File: src/rtl/vector_pkg.sv
// ----------------------------------------------------------------------------
// vector_pkg
//  Shared constants and types for the vector nibble packing/unpacking path.
//  NIB_W    : width of one nibble
//  NUM_NIB  : nibbles per packed word
//  ONEHOT_W : width of the one-hot decode; legal nibble values are 0..ONEHOT_W-1
//  WORD_W   : packed word width
//  IDX_W    : width of the nibble index
// ----------------------------------------------------------------------------
package vector_pkg;

    localparam int unsigned NIB_W    = 4;
    localparam int unsigned NUM_NIB  = 3;
    localparam int unsigned ONEHOT_W = 13;
    localparam int unsigned WORD_W   = NIB_W * NUM_NIB;
    localparam int unsigned IDX_W    = 2;

    // Index of the final nibble of a word.
    localparam logic [IDX_W-1:0] IDX_LAST = IDX_W'(NUM_NIB - 1);

    typedef enum logic {
        ST_IDLE,
        ST_SEND
    } state_e;

endpackage

File: src/rtl/vector_onehot_dec.sv
// ----------------------------------------------------------------------------
// vector_onehot_dec
//  Combinational nibble -> one-hot decoder, shared by one-hot consumers.
//  nib_i    in   NIB_W     nibble value
//  onehot_o out  ONEHOT_W  1<<nib_i when nib_i < ONEHOT_W, else all zero
//  err_o    out  1         nib_i is outside the one-hot range
// ----------------------------------------------------------------------------
module vector_onehot_dec
    import vector_pkg::*;
(
    input  logic [NIB_W-1:0]    nib_i,
    output logic [ONEHOT_W-1:0] onehot_o,
    output logic                err_o
);

    always_comb begin
        onehot_o = '0;
        for (int unsigned i = 0; i < ONEHOT_W; i++) begin
            onehot_o[i] = (nib_i == NIB_W'(i));
        end
        err_o = (32'(nib_i) >= ONEHOT_W);
    end

endmodule

File: src/rtl/vector_nibble_serializer.sv
// ----------------------------------------------------------------------------
// vector_nibble_serializer
//  Takes one packed word {nib2,nib1,nib0} per handshake and emits its nibbles
//  one per beat (nib0 first) on a valid/ready stream, each with its one-hot
//  decode and an out-of-range error flag.
//  clk            in   1   rising-edge clock
//  rst            in   1   synchronous active-high reset
//  word_valid_in  in   1   packed word available
//  word_ready_out out  1   word can be taken this cycle
//  word_in        in   12  packed word, [3:0]=nib0 .. [11:8]=nib2
//  nib_valid_out  out  1   beat valid
//  nib_ready_in   in   1   consumer accepts beat
//  nib_out        out  4   nibble value
//  nib_idx_out    out  2   nibble index 0..2
//  nib_last_out   out  1   final nibble of the word
//  nib_onehot_out out  13  one-hot decode of nib_out
//  nib_err_out    out  1   nib_out outside the one-hot range
//  busy_out       out  1   word held, beats outstanding
// ----------------------------------------------------------------------------
module vector_nibble_serializer
    import vector_pkg::*;
(
    input  logic                 clk,
    input  logic                 rst,
    input  logic                 word_valid_in,
    output logic                 word_ready_out,
    input  logic [WORD_W-1:0]    word_in,
    output logic                 nib_valid_out,
    input  logic                 nib_ready_in,
    output logic [NIB_W-1:0]     nib_out,
    output logic [IDX_W-1:0]     nib_idx_out,
    output logic                 nib_last_out,
    output logic [ONEHOT_W-1:0]  nib_onehot_out,
    output logic                 nib_err_out,
    output logic                 busy_out
);

    state_e              state_q, state_d;
    logic [WORD_W-1:0]   word_q,  word_d;
    logic [IDX_W-1:0]    idx_q,   idx_d;

    logic                sending;
    logic                at_last;
    logic                beat;
    logic                accept;
    logic [NIB_W-1:0]    cur_nib;
    logic [ONEHOT_W-1:0] dec_onehot;
    logic                dec_err;

    assign sending = (state_q == ST_SEND);
    assign at_last = (idx_q == IDX_LAST);
    assign beat    = sending & nib_ready_in;

    // Ready is forced low while rst is asserted so that every output reads 0
    // during reset, yet rises in the very first cycle after release.
    assign word_ready_out = ~rst & (~sending | (at_last & nib_ready_in));
    assign accept         = word_valid_in & word_ready_out;

    always_comb begin
        cur_nib = '0;
        for (int unsigned i = 0; i < NUM_NIB; i++) begin
            if (idx_q == IDX_W'(i)) begin
                cur_nib = word_q[i*NIB_W +: NIB_W];
            end
        end
    end

    vector_onehot_dec u_dec (
        .nib_i    (cur_nib),
        .onehot_o (dec_onehot),
        .err_o    (dec_err)
    );

    // State, word and index registers.
    always_ff @(posedge clk) begin
        if (rst) begin
            state_q <= ST_IDLE;
            word_q  <= '0;
            idx_q   <= '0;
        end else begin
            state_q <= state_d;
            word_q  <= word_d;
            idx_q   <= idx_d;
        end
    end

    // Next-state logic.
    always_comb begin
        state_d = state_q;
        word_d  = word_q;
        idx_d   = idx_q;
        unique case (state_q)
            ST_IDLE: begin
                if (accept) begin
                    state_d = ST_SEND;
                end
            end
            ST_SEND: begin
                if (beat && at_last) begin
                    state_d = accept ? ST_SEND : ST_IDLE;
                end
            end
            default: state_d = ST_IDLE;
        endcase
        if (accept) begin
            word_d = word_in;
            idx_d  = '0;
        end else if (beat && !at_last) begin
            idx_d = idx_q + 1'b1;
        end
    end

    // Beat outputs are zeroed outside SEND so the idle decode of the cleared
    // word (value 0 -> bit 0) never leaks onto the stream.
    always_comb begin
        nib_valid_out  = sending;
        busy_out       = sending;
        nib_out        = '0;
        nib_idx_out    = '0;
        nib_last_out   = 1'b0;
        nib_onehot_out = '0;
        nib_err_out    = 1'b0;
        if (sending) begin
            nib_out        = cur_nib;
            nib_idx_out    = idx_q;
            nib_last_out   = at_last;
            nib_onehot_out = dec_onehot;
            nib_err_out    = dec_err;
        end
    end

endmodule

File: config.mk
export PLATFORM = asap7
export DESIGN_NAME = vector_nibble_serializer
export DESIGN_NICKNAME = d
export VERILOG_FILES = /design/src/rtl/vector_pkg.sv /design/src/rtl/vector_onehot_dec.sv /design/src/rtl/vector_nibble_serializer.sv
export SDC_FILE = /design/constraint.sdc
export NUM_CORES = 1
export LEC_CHECK = 0
export BUFFER_PORTS_ARGS = -buffer_cell BUFx2_ASAP7_75t_R
export CORE_AREA = 1.2 1.2 7.8 6.7
export CORNER = BC
export DETAILED_ROUTE_END_ITERATION = 10
export DIE_AREA = 0 0 9 7.9
export HOLD_SLACK_MARGIN = 10.0
export PLACE_DENSITY = 0.71
export SLEW_MARGIN = 20
export SYNTH_ARGS = -nofsm -noshare
export SYNTH_HDL_FRONTEND = slang
export SYNTH_HIERARCHICAL = 1
export SYNTH_MINIMUM_KEEP_SIZE = 0
export SYNTH_SLANG_ARGS = --single-unit
File: constraint.sdc
# times in ps, capacitances in fF
create_clock -name clk -period 260 [get_ports clk]
set_clock_uncertainty 20 [all_clocks]
set_input_delay 0 -clock clk [delete_from_list [all_inputs] [get_ports clk]]
set_output_delay 0 -clock clk [all_outputs]
set_load 10 [all_outputs]
# After elaboration in Yosys (flattened, before gate mapping)
# Cells that the tools add are included.
[classes]
n_bitwise = 7
muxes = 11
magnitude_cmp = 1
n_reduce_logical = 6
n_addsub = 1
n_eq_ne = 14
[ops]
columns = ["op", "n"]
rows = [
  ["4-bit equality test (second input constant)", 5],
  ["4-bit by 3-bit equality test with 1-bit output (second input constant)", 4],
  ["4-bit 2-to-1 mux", 4],
  ["13-bit 2-to-1 mux", 1],
  ["4-bit by 2-bit equality test with 1-bit output (second input constant)", 2],
  ["1-bit AND", 4],
  ["4-bit by 1-bit equality test with 1-bit output (second input constant)", 1],
  ["4-bit greater-or-equal comparator (second input constant)", 1],
  ["4-bit logical NOT", 1],
  ["1-bit 2-to-1 mux", 4],
  ["2-bit by 1-bit adder with 2-bit output (second input constant)", 1],
  ["2-bit by 1-bit equality test with 1-bit output (second input constant)", 1],
  ["2-bit equality test (second input constant)", 1],
  ["1-bit logical AND", 2],
  ["2-bit logical NOT", 1],
  ["2-bit 2-to-1 mux", 1],
  ["1-bit NOT", 2],
  ["1-bit case mux with 2 select lines", 1],
  ["2-bit OR reduction", 1],
  ["1-bit logical NOT", 1],
  ["1-bit bitwise OR", 1],
]
[word_totals]
out_inout_bits = 24
elab_cells = 43
regBits = 15
input_bits = 16

# Longest topological paths before layout
# Gate-level depths: netlist of run 1.
[logic_depth]
depth_word = 8
depth_mapped = 8
mapped_depth_nobuf = 6

# Cells and area by module
# The synthesis of run 1 kept the hierarchy.
[by_module_without_submodules]
columns = ["module", "seq_area_each_um2", "cells_each", "n_inst", "area_per_inst_um2"]
rows = [
  ["vector_nibble_serializer", 4.374, 101, 1, 12.174],
  ["vector_onehot_dec", 0.000, 24, 1, 2.610],
]

# Worst setup path after synthesis of run 1
# OpenSTA, ideal clock, no wires.
[synth_timing]
path_type = "register to output"
from = "register idx_q[1]"
to = "output nib_onehot_out[9]"
n_path_buf = 2
stages_incl_launch_ff = 9
setup_slack_ps = 49.2
required_time_ps = 240.0
arrival_time_ps = 190.8
cell_sequence = "DFFHQNx1 BUFx6f NAND2x1 OA211x2 AO21x1 BUFx6f INVx5 AND4x2 AND2x2"
[synth_via]
elab_chain_len = 6
word_cells_on_any_way = 8
classes_between = "eq/ne: 3; mux: 4; reduce/logical: 1"
[synth_rtl]
columns = ["item", "line_no", "rtl"]
rows = [
  ["start, declared", "vector_nibble_serializer.sv:40", "logic [IDX_W-1:0] idx_q, idx_d;"],
  ["start signal, assigned", "vector_nibble_serializer.sv:83", "idx_q <= idx_d;"],
  ["2-bit logical NOT", "vector_nibble_serializer.sv:62", "if (idx_q == IDX_W'(i)) begin"],
  ["4-bit 2-to-1 mux (2 in series)", "vector_nibble_serializer.sv:62", ""],
  ["4-bit 2-to-1 mux (*)", "vector_nibble_serializer.sv:62", ""],
  ["named net cur_nib[2]", "vector_nibble_serializer.sv:46", "logic [NIB_W-1:0] cur_nib;"],
  ["4-bit equality test (*)", "vector_onehot_dec.sv:19", "onehot_o[i] = (nib_i == NIB_W'(i));"],
  ["named net dec_onehot[9]", "vector_nibble_serializer.sv:47", "logic [ONEHOT_W-1:0] dec_onehot;"],
  ["13-bit 2-to-1 mux (*)", "vector_nibble_serializer.sv:123", "if (sending) begin"],
  ["end, declared", "vector_nibble_serializer.sv:33", "output logic [ONEHOT_W-1:0] nib_onehot_out,"],
]
# Mark *: on every way through the listed nets, which the timed path passes. The rest lies on a longest branch.

# Final worst setup path of run 1
[layout_timing]
from = "register idx_q[0]"
to = "output nib_onehot_out[11]"
# Same word-level chain as after synthesis.

==> metrics, run 1 <==
final wirelength 411 µm; root buffer cell BUFx2; H-tree depth 1; sequential share of the synthesized area 29.6%; sw frac 30.1%; Comb pwr share 34.2%; register bit count reported by yosys 15; Clock Sinks 15; Net Sw Power 0.0000910 W; layout cell share with drive strength beyond 1 78.3%; Netlist cell types 27; Vias 1619; top cells by area, synth DFFHQNx1, AND2x2, AO32x2, BUFx6f, AND4x2; Final Hold Vio Count 0; RD Place Congestion 0.478; synthesized area per cell 0.118 µm²; Min-Delay Path Class in2reg; Hold WS 14.5 ps; num ports 40; die area 71.1 µm²; largest area contributor in the netlist DFFHQNx1; commonest non-fill, non-tap cell in the layout BUFx2; Die W 9 µm; fmax 3930 MHz; total of max-cap violations 0; Pwr per Cell Area 12300 mW/mm²; grt ovf 0; global route hottest layer M3; Synth Instances 125; Final Non-Filler Cells 282; clk slew on worst S/H paths 24 ps; number of global-route vias before repair 1561; antenna viol nets, final 0; maximum clock path buffer count 2; post-route minimum period 255 ps; Slew Viols, Final 0; WL/cell 1.46 µm; GRT Util Overall 7.36%; total CTS buffers 3; post-route cell area 24.6 µm²; measured slew at the worst slew-check pin 58.9 ps; Warnings, synthesis 33; DP Wirelength 240 µm; number of fill cells 182; area fraction of the dominant cell type after synthesis 29.6%; critical path arrival 235 ps; Slew headroom 81.6%; CP max stage delay 58 ps; sequential share of power 32.5%; critical path type reg2out; Worst Path Required 240 ps; most frequent cells in the layout BUFx2, AND2x2, INVx1, DFFHQNx1, AO32x2; nets@finish 261; row cnt 19; CTS tree built; leakage power 16.7 nW; chip height 7.90 µm; initial core utilization 44.1%; antenna cells 0; largest net degree at the start of global routing 23; GRT M4 Usage 3.12%; Max stage delay cell, worst path DFFHQNx2; P_int 0.000211 W; Tot Pwr 0.000302 W; Clock Power Share 33.3%; Area Overhead vs Synth 66.4%; Final setup viols 0; crit path launch type register; M2 Use GR 13.5%; status completed; drt drc 0; Port Buffers 39; syn nets 141; GR Util M3 17.6%; period utilisation layout 98.0%; VDD IR-drop max 0.00435 V; Mapped Area 14.8 µm²; number of iterations in the first detailed-routing pass 4; core box area 33.5 µm²; Area after DPL 17.4 µm²; total negative slack 0 ps; Vias per Instance 5.74; crit-path max FO 10; CP Capture Type output pin; first-pass GRT wire length 674 µm; CP Cell Sequence OA211x2 > AO21x2 > INVx5 > AND4x2 > AND2x2 > BUFx2; Clock Latency Late Sink 34 ps; placed insts 191; drt initial violations 31
[metrics by stage]
step	worst slack [ps]	utilization (%)
after floorplan	49.2	-
after global placement	27.5	51.8
after detailed placement	25.4	51.8
after CTS	4.80	72.5
after global routing	-0.219	73.4
final	5.31	73.4
[power groups by stage]
| stage | clock (W) | sequential (W) | combinational (W) |
|---|---|---|---|
| 3_5_place_dp | 0 | 0.000102 | 0.0000721 |
| 3_3_place_gp | 0 | 0.000101 | 0.0000713 |
| 4_1_cts | 0.0000996 | 0.0000983 | 0.000101 |
| 5_1_grt | 0.000104 | 0.0000987 | 0.000107 |
| 6_report | 0.000101 | 0.0000983 | 0.000103 |
| 2_1_floorplan | 0 | 0.0000994 | 0.0000689 |
[synthesized netlist by cell type]
master    count
OA211x2       6
AND2x2       21
AO21x2        1
NAND2x1       5
OA21x2        3
NOR2x2        2
BUFx2         3
OR5x1         1
DFFHQNx1     15
NOR2x1        3
AND4x2        7
AO32x2        8
OR2x2         1
BUFx6f        7
AO32x1        4
OR3x1         1
AO21x1        3
BUFx3         2
INVx5         1
INVx4         1
INVx2         2
AND3x1        7
AND3x2        1
AOI22x1       1
BUFx4f        1
INVx1        17
OAI22x1       1
[critical path, delay by kind of cell, from the launching register on]
family | cells | cell delay, ps
AOI/OAI and AO/OA | 2 | 67
buffers and inverters | 2 | 34
DFF | 1 | 58
and+or+nand+nor | 2 | 40
[timing repair]
item,4_1_cts,5_1_grt
hold buffers,85,0
setup buffers,0,2
resized for setup,5,5
setup endpoints to repair,14,9
endpoints found under the hold margin,15,0
[worst paths after layout]
check / start / end / slack, ps / cells past startpoint
min: nib_ready_in / busy_out / 15 / 6
max reg2reg: idx_q[1] / word_q[8] / 34 / 8
max: idx_q[0] / nib_onehot_out[11] / 5 / 6
min reg2reg: word_q[4] / word_q[4] / 50 / 4
[logic make-up after synthesis]
logic type	synth area share, %
AOI/OAI and AO/OA	21.5
DFF	29.6
buffers and inverters	17.5
and+or+nand+nor	31.5
[cell type report]
class | count | area [µm²] | area share, %
clock buffers | 4 | 0.656 | 2.67
repair buffers | 128 | 9.51 | 38.6
inverters | 21 | 1.05 | 4.27
well taps | 38 | 1.11 | 4.51
flip-flops and latches | 15 | 4.40 | 17.9
multi-input cells | 76 | 7.87 | 32.0
[flip-flops by register name, indices dropped and copies added, names as in the netlist]
signal	cells
busy_out	1
idx_q	2
word_q	12
[metal layers]
layer / wire length, µm / share of wire, %
M7: 0 / 0
M6: 0 / 0
M5: 15 / 3.6
M4: 39 / 9.5
M3: 223 / 54
M2: 132 / 32
(Power assumes the default switching activity.)
==> run 2: changes to the inputs <==
Settings changed: PLACE_DENSITY 0.71 to 0.7.
==> run 2 against run 1 <==
  * Critical path depth up 2
  * Setup slack got worse by 0.96 ps
  * Sequential share of layout area down 0.084 points
  * Total power increased by 0.36%
==> metrics, run 2 (synthesis results as in run 1) <==
status completed (unchanged); maximum clock path buffer count 2 (unchanged); Largest register FFs 12 (unchanged); largest net degree at the start of global routing 23 (unchanged); commonest non-fill, non-tap cell in the layout BUFx2 (unchanged); VDD IR-drop max 0.00386 V (was 0.00435 V); CP Capture Type output pin (unchanged); DP Wirelength 232 µm (was 240 µm); die area 71.1 µm² (unchanged); row cnt 19 (unchanged); Clock Latency Late Sink 35 ps (was 34 ps); Critical R2R Launch idx_q[1] (unchanged); Slew headroom 81.3% (was 81.6%); hold path startpoint rst (was nib_ready_in); GR Util M3 16.1% (was 17.6%); layout cell share with drive strength beyond 1 78.5% (was 78.3%); Final Non-Filler Cells 284 (was 282); most frequent cells in the layout BUFx2, AND2x2, INVx1, DFFHQNx1, AO32x2 (unchanged); M2 Use GR 13.7% (was 13.5%); critical path type reg2out (unchanged); Worst Path Required 240 ps (about the same); flop-to-flop setup slack 31 ps (was 34 ps); Port Buffers 39 (unchanged); GRT M4 Usage 2.94% (was 3.12%); post-route minimum period 256 ps (was 255 ps); CTS tree built (unchanged); hold endpoint busy_out (unchanged); fmax 3910 MHz (was 3930 MHz); core box area 33.5 µm² (unchanged); initial core utilization 44.1% (unchanged); drt initial violations 33 (was 31); global route hottest layer M3 (unchanged); num ports 40 (unchanged); Most flops, register word_q (unchanged); grt ovf 0 (unchanged); hold-critical path depth 7 (was 6); antenna viol nets, final 0 (unchanged); leakage power 16.8 nW (was 16.7 nW); RD Place Congestion 0.476 (was 0.478); crit-path max FO 9 (was 10); total of max-cap violations 0 (unchanged); GRT Util Overall 7.25% (was 7.36%); Vias per Instance 5.70 (was 5.74); period utilisation layout 98.3% (was 98.0%); final wirelength 413 µm (was 411 µm); H-tree depth 1 (unchanged); chip height 7.90 µm (unchanged); root buffer cell BUFx2 (unchanged); routed wl M4 42 µm (was 39 µm); Clock Sinks 15 (unchanged); number of iterations in the first detailed-routing pass 2 (was 4); Final Hold Vio Count 0 (unchanged); FF-to-FF End word_q[11] (was word_q[8]); DR WL M3 206 µm (was 223 µm); Hold WS 15.6 ps (was 14.5 ps); critical path arrival 236 ps (was 235 ps); worst reg2reg path depth 8 (unchanged); Min-Delay Path Class in2reg (unchanged); number of global-route vias before repair 1572 (was 1561); measured slew at the worst slew-check pin 60.0 ps (was 58.9 ps); Die W 9 µm (unchanged); Final setup viols 0 (unchanged); first-pass GRT wire length 660 µm (was 674 µm); placed insts 191 (unchanged); Vias 1620 (was 1619); Tot Pwr 0.000304 W (was 0.000302 W); crit path launch type register (unchanged); WL/cell 1.45 µm (was 1.46 µm); nets@finish 263 (was 261); total CTS buffers 3 (unchanged); Area Overhead vs Synth 67.2% (was 66.4%); clk slew on worst S/H paths 24 ps (about the same); drt drc 0 (unchanged); Pwr per Cell Area 12300 mW/mm² (about the same); WL M2 143 µm (was 132 µm); Slew Viols, Final 0 (unchanged); antenna cells 0 (unchanged)
==> run 2: how the worst max path moves through the flow <==
stage | startpoint | to | cells after the start
final | idx_q[1] | nib_onehot_out[9] | 8
after CTS | idx_q[0] | nib_onehot_out[7] | 6
after global routing | idx_q[1] | nib_onehot_out[11] | 8
after floorplan | idx_q[1] | nib_onehot_out[9] | 8
after detailed placement | idx_q[1] | nib_err_out | 6
after global placement | idx_q[1] | nib_err_out | 6
==> run 2: worst max-delay path, stage by stage (launching register included) <==
cell	delay (ps)
DFFHQNx2	46
BUFx6f	16
NAND2x1	6
OA211x2	25
AO21x2	31
INVx5	9
AND4x2	25
AND2x2	14
BUFx2	25
==> run 2: what timing repair did <==
item,CTS,global route
setup buffers,0,4
hold buffers,85,0
resized for setup,5,1
setup endpoints to repair,14,10
pin swaps,0,0
hold endpoints to repair,15,0
==> run 2: final cells by class <==
type | instances | area, µm²
multi-input cells | 76 | 7.87
well taps | 38 | 1.11
repair buffers | 130 | 9.62
clock buffers | 4 | 0.656
fillers | 168 | 8.81
inverters | 21 | 1.05
flip-flops and latches | 15 | 4.40
==> run 2: where the power goes <==
part	total (W)	switching, W	internal [W]
clock network	0.000101	0.0000344	0.0000665
logic	0.000105	0.0000528	0.0000519
registers	0.0000978	0.00000400	0.0000939
==> run 2: per-layer routing <==
layer  up-vias  share of wire [%]
M1         667                  -
M2         811                 35
M3         112                 50
M4          30                 10
M5           0                4.8
M6           0                  0
M7           -                  0
==> run 2: metrics by stage <==
step                      instance area [µm²]  util (%)  TNS (ps)  setup WS [ps]
after floorplan                          14.8         -         0           49.2
after global placement                   17.4      51.8         0           27.4
after detailed placement                 17.4      51.8         0           24.5
after CTS                                24.3      72.5         0           6.55
after global routing                     24.7      73.7     -4.49          -1.16
final                                    24.7      73.7         0           4.35
==> run 3: changes to the inputs <==
Settings changed: MAX_ROUTING_LAYER set to M5.
==> run 3 against run 2 <==
  * Worst hold slack worse by 0.27 ps
  * Setup slack gained 0.83 ps
  * Maximum frequency up 0.33%
  * Cell count down 0.70%
  * Die area is the same
  * Combinational power hardly changed
  * Clock-buffer cell count unchanged
  * Design area shrank 0.71%
  * Critical endpoint unchanged
  * Highest routed layer unchanged
==> metrics, run 3 (synthesis results as in run 1) <==
core box area 33.5 µm² (unchanged); crit path launch type register (unchanged); total negative slack 0 ps (unchanged); flop-to-flop setup slack 35 ps (was 31 ps); Die W 9 µm (unchanged); post-route cell area 24.5 µm² (was 24.7 µm²); post-route minimum period 255 ps (was 256 ps); layout cell share with drive strength beyond 1 78.3% (was 78.5%); row cnt 19 (unchanged); Worst Path Required 240 ps (about the same); GRT Util Overall 9.68% (was 7.25%); hold path startpoint nib_ready_in (was rst); H-tree depth 1 (unchanged); drt drc 0 (unchanged); Net Sw Power 0.0000900 W (was 0.0000912 W); P_int 0.000212 W (about the same); Pwr per Cell Area 12300 mW/mm² (about the same); drt initial violations 42 (was 33); VDD IR-drop max 0.00510 V (was 0.00386 V); Final setup viols 0 (unchanged); leakage power 16.5 nW (was 16.8 nW); Slew headroom 81.6% (was 81.3%); total of max-cap violations 0 (unchanged); Hold WS 15.4 ps (was 15.6 ps); num ports 40 (unchanged); sw frac 29.8% (was 30.1%); status completed (unchanged); Clock Power Share 33.2% (about the same); measured slew at the worst slew-check pin 59.0 ps (was 60.0 ps); final wirelength 402 µm (was 413 µm); area of the multi-input gates 7.87 µm² (unchanged); Comb pwr share 34.3% (was 34.5%); first-pass GRT wire length 679 µm (was 660 µm); hold-critical path depth 6 (was 7); Min-Delay Path Class in2reg (unchanged); Vias 1565 (was 1620); critical path arrival 235 ps (was 236 ps); CTS tree built (unchanged); antenna viol nets, final 0 (unchanged); Largest register FFs 12 (unchanged); Seq. cell area 4.40 µm² (unchanged); period utilisation layout 98.0% (was 98.3%); number of iterations in the first detailed-routing pass 4 (was 2); nets@finish 261 (was 263); Port Buffers 39 (unchanged); sequential share of power 32.5% (was 32.2%); commonest non-fill, non-tap cell in the layout BUFx2 (unchanged); hold endpoint busy_out (unchanged); number of fill cells 166 (was 168); most frequent cells in the layout BUFx2, AND2x2, INVx1, DFFHQNx1 (was BUFx2, AND2x2, INVx1, DFFHQNx1, AO32x2); root buffer cell BUFx2 (unchanged); critical path type reg2out (unchanged); die area 71.1 µm² (unchanged); Final Hold Vio Count 0 (unchanged); total CTS buffers 3 (unchanged); RD Place Congestion 0.506 (was 0.476); Most flops, register word_q (unchanged); grt ovf 0 (unchanged); Final Core Density 73.2% (was 73.7%); Slew Viols, Final 0 (unchanged); Area after DPL 17.4 µm² (unchanged); placed insts 191 (unchanged); maximum clock path buffer count 2 (unchanged); WL/cell 1.43 µm (was 1.45 µm); antenna cells 0 (unchanged); initial core utilization 44.1% (unchanged); CP Capture Type output pin (unchanged); fmax 3920 MHz (was 3910 MHz); Critical R2R Launch idx_q[1] (unchanged); Vias per Instance 5.55 (was 5.70); Clock Sinks 15 (unchanged); crit-path max FO 10 (was 9); DP Wirelength 232 µm (about the same); FF-to-FF End word_q[11] (unchanged); Clock Latency Late Sink 34 ps (was 35 ps); number of global-route vias before repair 1579 (was 1572); Final Non-Filler Cells 282 (was 284); chip height 7.90 µm (unchanged); largest net degree at the start of global routing 23 (unchanged); worst reg2reg path depth 7 (was 8); clk slew on worst S/H paths 24 ps (about the same); Area Overhead vs Synth 66.0% (was 67.2%)
[run 3: cell count changes in the layout (fill, tap and decap cells not counted), sizes merged]
cell | before | now
BUF | 134 | 132
[run 3: worst max-delay path by stage]
stage	end	slack, ps	cells past startpoint	startpoint
2_1_floorplan	nib_onehot_out[9]	49	8	idx_q[1]
3_3_place_gp	nib_err_out	27	6	idx_q[1]
3_5_place_dp	nib_err_out	26	6	idx_q[1]
4_1_cts	nib_onehot_out[5]	6	6	idx_q[0]
5_1_grt	nib_onehot_out[9]	-0.2	7	idx_q[1]
6_report	nib_onehot_out[9]	5	7	idx_q[1]
[run 3: metal layers]
layer	up-vias	global-route usage, %	share of wire (%)	wire length [µm]
M1	663	-	-	-
M3	88	17.3	51	207
M6	0	-	0	0
M5	0	2.07	5.0	20
M7	-	-	0	0
M4	25	2.71	9.0	36
M2	789	13.6	34	137
[run 3: final cells by class]
class	count	share of cell area, %
multi-input combinational	76	32.1
timing repair buffer	128	38.5
inverter	21	4.28
tap	38	4.52
clock buffer	4	2.67
sequential	15	17.9
[run 3: power groups by stage]
stage	clock, W	combinational (W)	sequential [W]
floorplan	0	0.0000689	0.0000994
global placement	0	0.0000713	0.000101
detailed placement	0	0.0000720	0.000101
CTS	0.000100	0.000101	0.0000982
global route	0.000103	0.000108	0.0000985
finish	0.000100	0.000104	0.0000981
[run 3: what timing repair did]
action | in CTS | in global routing
setup buffers | 0 | 2
setup endpoints to repair | 14 | 4
gates resized for setup | 5 | 4
hold endpoints to repair | 15 | 0
hold buffers | 85 | 0
[run 3: critical path, stage by stage (launching register included)]
cell	delay (ps)
DFFHQNx2	59
NAND2x1	9
OA211x2	27
AO21x2	29
INVx2	11
AND4x2	25
AND2x2	14
BUFx2	25
[run 3: through the flow]
stage / power (W) / worst slack (ps)
finish: 0.000302 / 5.18
global route: 0.000310 / -0.246
detailed placement: 0.000173 / 25.6
floorplan: 0.000168 / 49.2
CTS: 0.000300 / 6.27
global placement: 0.000173 / 27.3
